$ cat config.mk
export PLATFORM = asap7
export DESIGN_NAME = sum_accum
export DESIGN_NICKNAME = d
export VERILOG_FILES = /design/src/rtl/sum_pkg.sv /design/src/rtl/sum_accum_core.sv /design/src/rtl/sum_accum.sv
export SDC_FILE = /design/constraint.sdc
export NUM_CORES = 1
export LEC_CHECK = 0
export BUFFER_PORTS_ARGS = -buffer_cell BUFx2_ASAP7_75t_R
export CORE_ASPECT_RATIO = 1.75
export CORE_MARGIN = 1.2
export CORE_UTILIZATION = 60
export CORNER = WC
export CTS_BUF_LIST = BUFx8_ASAP7_75t_R
export CTS_CLUSTER_DIAMETER = 50
export CTS_CLUSTER_SIZE = 8
export DETAILED_ROUTE_END_ITERATION = 8
export PLACE_DENSITY = 0.84
export SLEW_MARGIN = 15
export SYNTH_ARGS = -nofsm -noshare
export SYNTH_HDL_FRONTEND = slang
export SYNTH_HIERARCHICAL = 1
export SYNTH_MINIMUM_KEEP_SIZE = 0
export SYNTH_SLANG_ARGS = --single-unit
$ cat constraint.sdc
# times in ps, capacitances in fF
create_clock -name clk -period 1160 [get_ports clk]
set_clock_uncertainty 10 [all_clocks]
set_input_delay 348 -clock clk [delete_from_list [all_inputs] [get_ports clk]]
set_output_delay 348 -clock clk [all_outputs]
set_load 1 [all_outputs]
$ cat src/rtl/sum_pkg.sv
// Shared types, default widths and helpers for the sum accumulator block.
package sum_pkg;

    // Frame state: collecting samples, or presenting a finished total.
    typedef enum logic {
        ACCUM = 1'b0,
        DONE  = 1'b1
    } sum_state_e;

    // Default adder sum-field width and accumulator width.
    localparam int SUM_IN_W  = 3;
    localparam int SUM_ACC_W = 8;

    // Working width for the input extension helper; callers cast down.
    localparam int SUM_EXT_W = 32;

    // Builds the unsigned value {carry, sum} with the carry sitting just
    // above an in_w-bit sum field, zero-extended to SUM_EXT_W bits.
    function automatic logic [SUM_EXT_W-1:0] sum_extend(
        input logic                 carry,
        input logic [SUM_EXT_W-1:0] sum,
        input int unsigned          in_w
    );
        return sum | (SUM_EXT_W'(carry) << in_w);
    endfunction

endpackage

$ cat src/rtl/sum_accum_core.sv
// Combinational add-and-overflow datapath for sum_accum.
// Build option: SUM_ACCUM_SAT_EN selects saturation instead of wrap on overflow.
module sum_accum_core
    import sum_pkg::*;
#(
    parameter int ACC_W = SUM_ACC_W
) (
    input  logic [ACC_W-1:0] acc_i,
    input  logic [ACC_W:0]   value_i,
    output logic [ACC_W-1:0] acc_o,
    output logic             ovf_o
);

    logic [ACC_W:0] nxt;

    // One extra bit of headroom exposes the carry out of the accumulator.
    always_comb begin
        nxt   = {1'b0, acc_i} + value_i;
        ovf_o = nxt[ACC_W];
`ifdef SUM_ACCUM_SAT_EN
        // Clamp to all-ones; adding a non-negative value to all-ones keeps it there.
        acc_o = nxt[ACC_W] ? {ACC_W{1'b1}} : nxt[ACC_W-1:0];
`else
        acc_o = nxt[ACC_W-1:0];
`endif
    end

endmodule

$ cat src/rtl/sum_accum.sv
// Frame accumulator: sums COUNT adder results, then presents the total with
// an overflow flag over a valid/ready handshake.
// Build option: SUM_ACCUM_SAT_EN (saturating accumulate, see sum_accum_core).
module sum_accum
    import sum_pkg::*;
#(
    parameter int IN_W  = SUM_IN_W,
    parameter int ACC_W = SUM_ACC_W,
    parameter int COUNT = 4
) (
    input  logic             clk,
    input  logic             rst,
    input  logic             clr,
    input  logic [IN_W-1:0]  in_sum,
    input  logic             in_carry,
    input  logic             in_valid,
    output logic             in_ready,
    output logic [ACC_W-1:0] out_sum,
    output logic             out_ovf,
    output logic             out_valid,
    input  logic             out_ready
);

    localparam int CNT_W = (COUNT > 1) ? $clog2(COUNT) : 1;
    localparam logic [CNT_W-1:0] CNT_LAST = CNT_W'(COUNT - 1);

    sum_state_e       state_q, state_d;
    logic [ACC_W-1:0] acc_q, acc_d;
    logic [CNT_W-1:0] cnt_q, cnt_d;
    logic             ovf_q, ovf_d;
    logic [ACC_W-1:0] out_sum_q, out_sum_d;
    logic             out_ovf_q, out_ovf_d;

    logic [ACC_W:0]   in_value;
    logic [ACC_W-1:0] acc_next;
    logic             add_ovf;
    logic             accept;

    // Handshake signals decode from state only, so neither ready nor valid
    // has a combinational path from the opposite side's valid/ready.
    assign in_ready  = (state_q == ACCUM);
    assign out_valid = (state_q == DONE);
    assign out_sum   = out_sum_q;
    assign out_ovf   = out_ovf_q;
    assign accept    = in_valid && in_ready;

    // Zero-extended {carry, sum}; ACC_W >= IN_W+1 guarantees it fits.
    assign in_value = (ACC_W+1)'(sum_extend(in_carry, SUM_EXT_W'(in_sum), IN_W));

    sum_accum_core #(
        .ACC_W (ACC_W)
    ) u_core (
        .acc_i   (acc_q),
        .value_i (in_value),
        .acc_o   (acc_next),
        .ovf_o   (add_ovf)
    );

    // Next-state and datapath update; clr takes priority over any handshake.
    always_comb begin
        // NOTE: every output gets a hold value first, so no path leaves one unassigned and no latch is inferred.
        state_d   = state_q;
        acc_d     = acc_q;
        cnt_d     = cnt_q;
        ovf_d     = ovf_q;
        out_sum_d = out_sum_q;
        out_ovf_d = out_ovf_q;

        if (clr) begin
            state_d = ACCUM;
            acc_d   = '0;
            cnt_d   = '0;
            ovf_d   = 1'b0;
        end else begin
            unique case (state_q)
                ACCUM: begin
                    if (accept) begin
                        acc_d = acc_next;
                        ovf_d = ovf_q | add_ovf;
                        cnt_d = cnt_q + CNT_W'(1);
                        if (cnt_q == CNT_LAST) begin
                            state_d   = DONE;
                            cnt_d     = '0;
                            out_sum_d = acc_next;
                            out_ovf_d = ovf_q | add_ovf;
                        end
                    end
                end
                DONE: begin
                    if (out_ready) begin
                        state_d = ACCUM;
                        acc_d   = '0;
                        cnt_d   = '0;
                        ovf_d   = 1'b0;
                    end
                end
                default: state_d = ACCUM;
            endcase
        end
    end

    // State and datapath registers with asynchronous reset.
    always_ff @(posedge clk or posedge rst) begin
        if (rst) begin
            state_q   <= ACCUM;
            acc_q     <= '0;
            cnt_q     <= '0;
            ovf_q     <= 1'b0;
            out_sum_q <= '0;
            out_ovf_q <= 1'b0;
        end else begin
            // NOTE: non-blocking assignments so every register samples the pre-edge values.
            state_q   <= state_d;
            acc_q     <= acc_d;
            cnt_q     <= cnt_d;
            ovf_q     <= ovf_d;
            out_sum_q <= out_sum_d;
            out_ovf_q <= out_ovf_d;
        end
    end

endmodule

==> results.sh, run 1 <==
export IMPL_status="completed"
export IMPL_synth_xor_area_frac=0.0878
export IMPL_placed_area_sq_um=23.5
export IMPL_synth_top_cells_by_count="31 x INVx1, 21 x DFFASRHQNx1, 11 x OA21x2"
export IMPL_setup_viol=0
export IMPL_critPathMaxFanout=2
export IMPL_hold_path_class="flip-flop to flip-flop"
export IMPL_rows=27
export IMPL_cts_hold_buf=0
export IMPL_overflow=0
export IMPL_worstSetupPathType="input pin to flip-flop"
export IMPL_path_cells="BUFx2 > AND2x2 > FAx1 > INVx1 > FAx1 > INVx1 > AO21x1 > AO221x1 > OA211x2 > XNOR2x1 > OR4x1 > OA21x2"
export IMPL_finalMaxSlewViolations=0
export IMPL_netlist_area_sq_um=20.3
export IMPL_io_pins=20
export IMPL_power_switching_w=0.0000155
export IMPL_synth_seq_area_share=0.393
export IMPL_drv_cap=0
export IMPL_synth_cell_types=33
export IMPL_p_int_w=0.0000339
export IMPL_yosysTopAreaCell="DFFASRHQNx1"
export IMPL_drc=0
export IMPL_ys_async_sr_fraction=1.00
export IMPL_finalCriticalPeriod_ps=754
export IMPL_areaGrowthSynthToFinish_pct=18.6
export IMPL_cp_required_ps=1206
export IMPL_synth_top_area_frac=0.393
export IMPL_grt_usage=0.0691
export IMPL_cts_max_path_buffers=2
export IMPL_start_kind="input pin"
export IMPL_cts_tree="done"
export IMPL_port_buffers=19
export IMPL_cp_slowest_cell="OA211x2"
export IMPL_report_final_hold_viol_count=0
export IMPL_clkTransAtPathRegs_ps=22
export IMPL_drtIter0Drc=27
export IMPL_post_cts_resized=0
export IMPL_nets=207
export IMPL_vias_per_cell=5.73
export IMPL_first_pass_iters=2
export IMPL_grt_max_degree=22
export IMPL_power_leakage_nw=213
export IMPL_critPathCaptureType="flip-flop"
export IMPL_worstPathArrival_ps=800
export IMPL_fin_area_sq_um=24.0
export IMPL_syn_area_per_cell_sq_um=0.133
export IMPL_power_frac_comb=0.401
export IMPL_p_sw_frac=0.312
export IMPL_gp_congestion=0.512
export IMPL_yosys_area_share_simple=0.150
export IMPL_ant_nets=0
export IMPL_drive_gt1_frac=0.338
export IMPL_critPathMaxStageDelay_ps=57
export IMPL_cts_htree_levels=1
export IMPL_start_util=0.644
export IMPL_synthFlopType="DFFASRHQNx1"
export IMPL_ys_ff_latch=21
export IMPL_synth_comb_area_leader="compound AO/OA/AOI/OAI gates"
export IMPL_vias=1428
export IMPL_clock_root_buffer="BUFx8"
export IMPL_stdcell_count=249
export IMPL_grt_pass1_wl_um=597
export IMPL_synthTopCellsByArea="DFFASRHQNx1 39%, INVx1 6.7%, OA21x2 5.5%"
export IMPL_die_x_um=6.79
export IMPL_worst_pin_slew_ps=139
export IMPL_cts_num_sinks=21
export IMPL_cts_setup_buffers=0
export IMPL_yosysMostFrequentCell="INVx1"
export IMPL_worstSkewPairLatency_ps=64
export IMPL_wirelength_um=356
export IMPL_cts_buffers=3
export IMPL_dp_hpwl_um=280
export IMPL_core_area_sq_um=31.5
export IMPL_rsz0062_at_grt="no"
export IMPL_grt_pass1_vias=1419
export IMPL_powerDensity_mw_per_mm2=2060
export IMPL_dpl_cell_count=245
export IMPL_fmax_mhz=1330
export IMPL_antenna_cells=0
export IMPL_p_clk_frac=0.244
export IMPL_relSlewSlack=0.566
export IMPL_dieArea_sq_um=68.5
export IMPL_yosys_warnings=33
export IMPL_synth_compound_area_share=0.185
export IMPL_peakVddDrop_uv=742
export IMPL_chipHeight_um=10.1
export IMPL_synth_cells=152
export IMPL_power_share_sequential=0.354
export IMPL_setup_tns_ps=0
export IMPL_wl_per_cell_um=1.43
export IMPL_synthAdderAreaFrac=0.0460
export IMPL_fin_crit_sh=0.650
logic make-up after synthesis:
logic type,count (synthesis)
buffers and inverters,47
AOI/OAI and AO/OA,33
and+or+nand+nor,32
DFF,21
xor gates and xnor gates,11
adders and majority gates,6
other,2
registers in the layout (all words and copies together), names as in the netlist:
name and flops:
acc_q 8, out_sum 8, cnt_q 2, out_ovf 1, out_valid 1, ovf_q 1
cell type report:
| class | count | area (sq um) |
|---|---|---|
| sequential | 21 | 7.96 |
| clock buffer | 3 | 0.525 |
| timing repair buffer | 19 | 1.39 |
| multi-input combinational | 82 | 9.51 |
| clock inverter | 1 | 0.0437 |
| tie | 37 | 1.62 |
| fill | 166 | 7.45 |
| inverter | 32 | 1.43 |
| tap | 54 | 1.57 |
layer usage:
metal / vias to the layer above / routed length, um / GRT usage
M1: 542 / - / -
M2: 766 / 108 / 0.129
M3: 102 / 200 / 0.154
M4: 18 / 32 / 0.0167
M5: 0 / 15 / 0.0326
M6: 0 / 0 / 0
M7: - / 0 / 0
power groups by stage:
stage / registers, W / clock network, W / logic, W
after detailed placement: 0.0000179 / 0 / 0.0000197
after global placement: 0.0000178 / 0 / 0.0000196
final: 0.0000176 / 0.0000121 / 0.0000199
after global routing: 0.0000177 / 0.0000126 / 0.0000211
after floorplan: 0.0000177 / 0 / 0.0000172
after CTS: 0.0000176 / 0.0000122 / 0.0000199
worst paths after layout:
check | startpoint | to | cells past startpoint | slack (ps)
max | in_sum[0] | out_sum[7] | 12 | 406
min | cnt_q[1] | cnt_q[1] | 1 | 83
max reg2reg | acc_q[0] | out_sum[7] | 12 | 609
min reg2reg | cnt_q[1] | cnt_q[1] | 1 | 83
max in group asynchronous | rst | out_sum[7] | 2 | 802
min in group asynchronous | rst | out_sum[2] | 2 | 307
cells in the final DEF, fill, tap and decap left out, types with 3 or more instances in the layout:
master / synthesis / layout
OA21x2: 11 / 11
AO21x1: 4 / 4
OR2x2: 7 / 7
BUFx8: 0 / 3
OA211x2: 3 / 3
XOR2x2: 6 / 6
MAJx2: 4 / 4
INVx1: 31 / 31
DFFASRHQNx1: 21 / 21
OR4x1: 8 / 8
AO32x1: 8 / 8
TIEHIx1: 1 / 21
BUFx2: 5 / 19
TIELOx1: 1 / 16
XNOR2x2: 4 / 4
AND2x2: 4 / 4
NAND2x1: 3 / 3
worst max-delay path, delay by kind of cell:
kind	cells	cell delay [ps]
AO/OA/AOI/OAI	4	167
XOR/XNOR	1	35
adder cells (fa/ha/maj)	2	85
buffers and inverters	3	80
AND/OR/NAND/NOR	2	84
stage by stage:
stage / setup WS [ps] / hold WS [ps] / power [W] / util
after floorplan: 385 / 73.5 / 0.0000349 / -
after global placement: 342 / 76.7 / 0.0000374 / 0.745
after detailed placement: 339 / 80.1 / 0.0000376 / 0.745
after CTS: 405 / 83.4 / 0.0000497 / 0.763
after global routing: 392 / 86.6 / 0.0000514 / 0.763
final: 406 / 82.7 / 0.0000496 / 0.763
No activity file was read; power rests on OpenSTA's default activity.
==> inputs of run 2 (changes only) <==
--- a/config.mk
+++ b/config.mk
@@ -5,16 +5,17 @@
 export SDC_FILE = /design/constraint.sdc
 export NUM_CORES = 1
 export LEC_CHECK = 0
+export ABC_AREA = 1
 export BUFFER_PORTS_ARGS = -buffer_cell BUFx2_ASAP7_75t_R
 export CORE_ASPECT_RATIO = 1.75
 export CORE_MARGIN = 1.2
-export CORE_UTILIZATION = 60
+export CORE_UTILIZATION = 55
 export CORNER = WC
 export CTS_BUF_LIST = BUFx8_ASAP7_75t_R
 export CTS_CLUSTER_DIAMETER = 50
 export CTS_CLUSTER_SIZE = 8
 export DETAILED_ROUTE_END_ITERATION = 8
-export PLACE_DENSITY = 0.84
+export PLACE_DENSITY = 0.8
 export SLEW_MARGIN = 15
 export SYNTH_ARGS = -nofsm -noshare
 export SYNTH_HDL_FRONTEND = slang
==> constraint.sdc (replaced) <==
# times in ps, capacitances in fF
create_clock -name clk -period 637 [get_ports clk]
set_clock_uncertainty 10 [all_clocks]
set_input_delay 191.1 -clock clk [delete_from_list [all_inputs] [get_ports clk]]
set_output_delay 191.1 -clock clk [all_outputs]
set_load 1 [all_outputs]
==> run 2 against run 1 <==
Effect of this change: setup slack worse by 280 ps; via count shrank 0.84%; highest routed layer unchanged; register-to-register slack worse by 450 ps; critical path type unchanged; critical endpoint is now out_sum[5].
==> results.sh, run 2 <==
export IMPL_chipHeight_um=11.1
export IMPL_wl_per_cell_um=1.12
export IMPL_clkTransAtPathRegs_ps=23
export IMPL_power_leakage_nw=262
export IMPL_status="completed"
export IMPL_power_share_sequential=0.320
export IMPL_vias_per_cell=4.66
export IMPL_drc=0
export IMPL_fin_area_sq_um=29.2
export IMPL_cts_max_path_buffers=2
export IMPL_fin_crit_sh=0.797
export IMPL_report_final_hold_viol_count=0
export IMPL_reg2reg_depth=11
export IMPL_synth_cells=180
export IMPL_wl_m4_um=22
export IMPL_fmax_mhz=1970
export IMPL_syn_area_per_cell_sq_um=0.131
export IMPL_critPathCaptureType="flip-flop"
export IMPL_drv_cap=0
export IMPL_first_pass_iters=2
export IMPL_yosysTopAreaCell="DFFASRHQNx1"
export IMPL_core_area_sq_um=41.1
export IMPL_grt_pass1_vias=1493
export IMPL_grt_pass1_wl_um=626
export IMPL_worstSetupPathType="input pin to flip-flop"
export IMPL_port_buffers=19
export IMPL_yosysMostFrequentCell="INVx1"
export IMPL_cts_hold_buf=0
export IMPL_dieArea_sq_um=81.5
export IMPL_finalCriticalPeriod_ps=508
export IMPL_drive_gt1_frac=0.248
export IMPL_areaGrowthSynthToFinish_pct=23.4
export IMPL_worstPathArrival_ps=529
export IMPL_placed_area_sq_um=28.6
export IMPL_path_buf_inv=4
export IMPL_regArea_sq_um=7.96
export IMPL_cts_num_sinks=21
export IMPL_p_int_w=0.0000643
export IMPL_wirelength_um=339
export IMPL_cp_slowest_cell="XOR2x2"
export IMPL_wl_m2_um=108
export IMPL_start_util=0.575
export IMPL_critical_path_top_delay_family="buffers and inverters"
export IMPL_netlist_area_sq_um=23.6
export IMPL_gp_congestion=0.456
export IMPL_path_depth=10
export IMPL_synth_cell_types=25
export IMPL_power_switching_w=0.0000419
export IMPL_synth_top_cells_by_count="42 x INVx1, 35 x OAI21x1, 21 x DFFASRHQNx1, 21 x NAND2x1, 7 x XOR2x2"
export IMPL_critPathMaxStageDelay_ps=53
export IMPL_grt_usage=0.0587
export IMPL_cts_setup_buffers=0
export IMPL_cts_htree_levels=1
export IMPL_vias=1416
export IMPL_critPathMaxFanout=2
export IMPL_clock_root_buffer="BUFx8"
export IMPL_rows=31
export IMPL_synthTopCellsByArea="DFFASRHQNx1 34%, OAI21x1 17%, INVx1 7.8%"
export IMPL_cp_required_ps=658
export IMPL_cts_tree="done"
export IMPL_synthFlopType="DFFASRHQNx1"
export IMPL_hold_path_class="flip-flop to flip-flop"
export IMPL_ys_async_sr_fraction=1.00
export IMPL_overflow=0
export IMPL_powerDensity_mw_per_mm2=3650
export IMPL_nets=254
export IMPL_relSlewSlack=0.568
export IMPL_finalPower_w=0.000106
export IMPL_path_cells="BUFx2 > AND2x2 > FAx1 > INVx2 > FAx1 > INVx1 > AO21x1 > XOR2x2 > INVx1 > OAI21x1"
export IMPL_yosys_warnings=33
export IMPL_peakVddDrop_uv=2700
export IMPL_final_common_cell="INVx1"
export IMPL_cts_buffers=3
export IMPL_drtIter0Drc=15
export IMPL_ant_nets=0
export IMPL_post_cts_resized=0
export IMPL_grt_max_degree=22
export IMPL_m3_length_um=194
export IMPL_setup_tns_ps=0
export IMPL_finalMaxSlewViolations=0
export IMPL_num_fill_cells=246
export IMPL_setup_viol=0
export IMPL_antenna_cells=0
export IMPL_hold_depth=1
export IMPL_p_sw_frac=0.393
export IMPL_ys_ff_latch=21
export IMPL_p_clk_frac=0.207
export IMPL_multiInputGateArea_sq_um=13.2
export IMPL_synth_top_area_frac=0.337
export IMPL_synth_seq_area_share=0.337
export IMPL_dp_hpwl_um=301
export IMPL_power_frac_comb=0.473
export IMPL_worstSkewPairLatency_ps=63
export IMPL_final_cell_mix="43 x INVx1, 35 x OAI21x1"
export IMPL_worst_pin_slew_ps=138
export IMPL_io_pins=20
export IMPL_start_kind="input pin"
export IMPL_rsz0062_at_grt="no"
export IMPL_die_x_um=7.36
[run 2: worst reg2reg max path: stages (launching register included)]
cell and delay (ps):
DFFASRHQNx1 100, INVx1 29, AND2x2 36, FAx1 37, NAND2x1 35, NAND2x1 19
OAI21x1 40, AOI211x1 55, NOR2x2 19, OR2x2 34, INVx1 14, OAI21x1 17
[run 2: path summary, 6_finish.rpt]
kind,startpoint,endpoint,slack [ps]
worst max register to register,acc_q[0],out_ovf,160
worst min-delay path,acc_q[1],acc_q[1],73
worst min register to register,acc_q[1],acc_q[1],73
min in group asynchronous,rst,out_valid,171
max in group asynchronous,rst,out_sum[0],410
worst max-delay path,in_sum[0],out_sum[5],129
[run 2: per-layer routing]
metal  track usage  vias to the layer above  share of wire
M1               -                      610              -
M2           0.113                      748           0.32
M7               0                        -              0
M3           0.137                       47           0.57
M4          0.0107                       11          0.065
M5          0.0203                        0          0.038
M6               0                        0              0
[run 2: cell type report]
class	count	area share
Clock inverter	1	0.00150
Inverter	50	0.0830
Sequential cell	21	0.273
Tie cell	39	0.0585
Multi-Input combinational cell	107	0.452
Clock buffer	3	0.0180
Tap cell	62	0.0620
Timing Repair Buffer	21	0.0525
[run 2: stage by stage]
stage,instances,setup WS [ps],hold slack (ps),utilization
final,304,129,73.2,0.709
after detailed placement,300,59.1,72.4,0.695
after CTS,304,125,73.6,0.709
after global routing,304,112,76.4,0.709
after global placement,300,59.8,71.5,0.695
after floorplan,217,77.2,69.3,-
[run 2: power groups by stage]
| stage | Combinational (W) | Clock (W) | Sequential [W] |
|---|---|---|---|
| 2_1_floorplan | 0.0000416 | 0 | 0.0000343 |
| 3_5_place_dp | 0.0000508 | 0 | 0.0000346 |
| 3_3_place_gp | 0.0000501 | 0 | 0.0000345 |
| 4_1_cts | 0.0000509 | 0.0000219 | 0.0000342 |
| 6_report | 0.0000504 | 0.0000220 | 0.0000341 |
| 5_1_grt | 0.0000539 | 0.0000228 | 0.0000345 |
[run 2: logic make-up (layout without fill, tap and decap cells)]
family | after synthesis | in the layout | synth area share
other | 2 | 39 | 0.00370
and+or+nand+nor | 49 | 49 | 0.236
buffers and inverters | 50 | 75 | 0.102
xor gates and xnor gates | 13 | 13 | 0.0906
adders and majority gates | 2 | 2 | 0.0173
DFF | 21 | 21 | 0.337
AOI/OAI and AO/OA | 43 | 43 | 0.213
==> inputs of run 3 (changes only) <==
--- a/config.mk
+++ b/config.mk
@@ -9,13 +9,13 @@
 export BUFFER_PORTS_ARGS = -buffer_cell BUFx2_ASAP7_75t_R
 export CORE_ASPECT_RATIO = 1.75
 export CORE_MARGIN = 1.2
-export CORE_UTILIZATION = 55
+export CORE_UTILIZATION = 60
 export CORNER = WC
 export CTS_BUF_LIST = BUFx8_ASAP7_75t_R
 export CTS_CLUSTER_DIAMETER = 50
 export CTS_CLUSTER_SIZE = 8
 export DETAILED_ROUTE_END_ITERATION = 8
-export PLACE_DENSITY = 0.8
+export PLACE_DENSITY = 0.83
 export SLEW_MARGIN = 15
 export SYNTH_ARGS = -nofsm -noshare
 export SYNTH_HDL_FRONTEND = slang
==> constraint.sdc (replaced) <==
# times in ps, capacitances in fF
create_clock -name clk -period 470 [get_ports clk]
set_clock_uncertainty 10 [all_clocks]
set_input_delay 141 -clock clk [delete_from_list [all_inputs] [get_ports clk]]
set_output_delay 141 -clock clk [all_outputs]
set_load 1 [all_outputs]
==> run 3 against run 2 <==
Effect of this change: wire length grew 2.1%; cell area grew 2.4%; clock power grew 38%; via count grew 4.4%; register-to-register slack lost 160 ps; non-clock buffer count grew 9; critical path depth is the same; utilization grew 7.6 points; sequential share of layout area shrank 0.65 points; count of clock-buffer cells in the layout is the same; largest cell class unchanged; largest power group unchanged; highest routed layer unchanged.
==> results.sh, run 3 (synthesis results as in run 2) <==
export IMPL_use_m2=0.119
export IMPL_fmax_mhz=2140
export IMPL_cts_buffers=3
export IMPL_clkTransAtPathRegs_ps=23
export IMPL_clock_root_buffer="BUFx8"
export IMPL_grt_pass1_wl_um=626
export IMPL_power_leakage_nw=278
export IMPL_io_pins=20
export IMPL_die_x_um=7.15
export IMPL_fin_area_sq_um=29.9
export IMPL_chipHeight_um=10.7
export IMPL_critPathCaptureType="flip-flop"
export IMPL_gp_congestion=0.467
export IMPL_wirelength_um=346
export IMPL_path_buf_inv=4
export IMPL_rows=30
export IMPL_busiest_layer="M3"
export IMPL_hold_path_class="flip-flop to flip-flop"
export IMPL_powerDensity_mw_per_mm2=4920
export IMPL_finalCriticalPeriod_ps=467
export IMPL_critPathMaxStageDelay_ps=94
export IMPL_port_buffers=19
export IMPL_setup_viol=0
export IMPL_p_clk_frac=0.206
export IMPL_critical_path_top_delay_family="buffers and inverters"
export IMPL_power_share_sequential=0.313
export IMPL_r2r_start="acc_q[0]"
export IMPL_worst_pin_slew_ps=139
export IMPL_report_final_hold_viol_count=0
export IMPL_hold_path_end="acc_q[2]"
export IMPL_finalPower_w=0.000147
export IMPL_antenna_cells=0
export IMPL_path_cells="INVx2 > AND2x4 > FAx1 > INVx2 > FAx1 > INVx1 > AO21x1 > XOR2x2 > INVx1 > OAI21x1"
export IMPL_worstSetupPathType="flip-flop to flip-flop"
export IMPL_vias=1479
export IMPL_p_int_w=0.0000888
export IMPL_num_fill_cells=196
export IMPL_p_sw_frac=0.394
export IMPL_cp_slowest_cell="DFFASRHQNx1"
export IMPL_multiInputGateArea_sq_um=13.2
export IMPL_vias_per_cell=4.76
export IMPL_overflow=0
export IMPL_post_place_ws_ps=-60.9
export IMPL_fin_crit_sh=0.995
export IMPL_r2r_end="out_sum[5]"
export IMPL_cp_required_ps=493
export IMPL_cts_hold_buf=0
export IMPL_drc=0
export IMPL_finalMaxSlewViolations=0
export IMPL_fin_ws_ps=2.55
export IMPL_regArea_sq_um=7.96
export IMPL_drtIter0Drc=8
export IMPL_first_pass_iters=2
export IMPL_wl_per_cell_um=1.11
export IMPL_grt_use_m3=0.149
export IMPL_drive_gt1_frac=0.287
export IMPL_cts_tree="done"
export IMPL_dieArea_sq_um=76.5
export IMPL_final_common_cell="INVx1"
export IMPL_drv_cap=0
export IMPL_hold_depth=1
export IMPL_power_frac_comb=0.481
export IMPL_worstSkewPairLatency_ps=64
export IMPL_cts_htree_levels=1
export IMPL_start_kind="flip-flop"
export IMPL_final_cell_mix="40 x INVx1, 35 x OAI21x1, 29 x BUFx2"
export IMPL_core_area_sq_um=38.1
export IMPL_relSlewSlack=0.566
export IMPL_critPathMaxFanout=2
export IMPL_reg2reg_depth=10
export IMPL_grt_usage=0.0625
export IMPL_r2r_setup_slack_ps=3
export IMPL_cts_max_path_buffers=2
export IMPL_start_util=0.621
export IMPL_areaGrowthSynthToFinish_pct=26.4
export IMPL_power_switching_w=0.0000580
export IMPL_placed_area_sq_um=29.0
export IMPL_ant_nets=0
export IMPL_worstPathArrival_ps=490
export IMPL_dp_hpwl_um=299
export IMPL_grt_max_degree=22
export IMPL_postLayoutCoreUtil=0.785
export IMPL_use_m4=0.00940
export IMPL_min_from="acc_q[2]"
export IMPL_grt_pass1_vias=1493
export IMPL_rsz0062_at_grt="yes"
export IMPL_peakVddDrop_uv=3430
export IMPL_cts_num_sinks=21
export IMPL_nets=263
export IMPL_status="completed"
==> run 3: area by class of cell <==
class,count,area share
multi-input combinational,107,0.443
inverter,50,0.0824
timing repair buffer,30,0.0737
tie,39,0.0571
clock inverter,1,0.00146
clock buffer,3,0.0176
tap,60,0.0585
sequential,21,0.266
==> run 3: worst max-delay path by stage <==
stage / from / endpoint / cells past startpoint
2_1_floorplan: in_sum[0] / out_sum[5] / 9
3_3_place_gp: in_sum[0] / out_ovf / 12
3_5_place_dp: in_sum[0] / out_ovf / 12
4_1_cts: acc_q[0] / out_sum[5] / 10
5_1_grt: acc_q[0] / out_sum[5] / 10
6_report: acc_q[0] / out_sum[5] / 10
==> run 3: power by group through the flow <==
| stage | registers (W) | logic (W) | clock network [W] |
|---|---|---|---|
| 2_1_floorplan | 0.0000464 | 0.0000565 | 0 |
| 3_3_place_gp | 0.0000466 | 0.0000695 | 0 |
| 3_5_place_dp | 0.0000468 | 0.0000702 | 0 |
| 4_1_cts | 0.0000461 | 0.0000710 | 0.0000305 |
| 5_1_grt | 0.0000466 | 0.0000753 | 0.0000316 |
| 6_report | 0.0000461 | 0.0000707 | 0.0000303 |
==> run 3: worst reg2reg max path, stage delays in order, from the launching register on <==
cell and delay, ps:
DFFASRHQNx1 94, INVx2 20, AND2x4 33, FAx1 48, INVx2 27, FAx1 45, INVx1 34, AO21x1 39
XOR2x2 53, INVx1 17, OAI21x1 18
==> run 3: stage by stage <==
stage / TNS [ps] / hold slack [ps] / instances
detailed placement: -503 / 72.4 / 304
finish: 0 / 71.6 / 311
CTS: -2.34 / 72.6 / 310
floorplan: -121 / 69.1 / 217
global route: -112 / 75.3 / 311
global placement: -466 / 71.4 / 304
==> run 3: per-layer routing <==
metal	share of wire	wire length, um
M6	0	0
M5	0.038	13
M7	0	0
M3	0.58	200
M2	0.33	114
M4	0.049	17
==> run 3: timing repair <==
item / 4_1_cts / 5_1_grt
endpoints found under the setup margin: 4 / 8
gates resized for setup: 3 / 1
cloned: 0 / 0
pin swaps: 8 / 2
setup buffers: 2 / 1
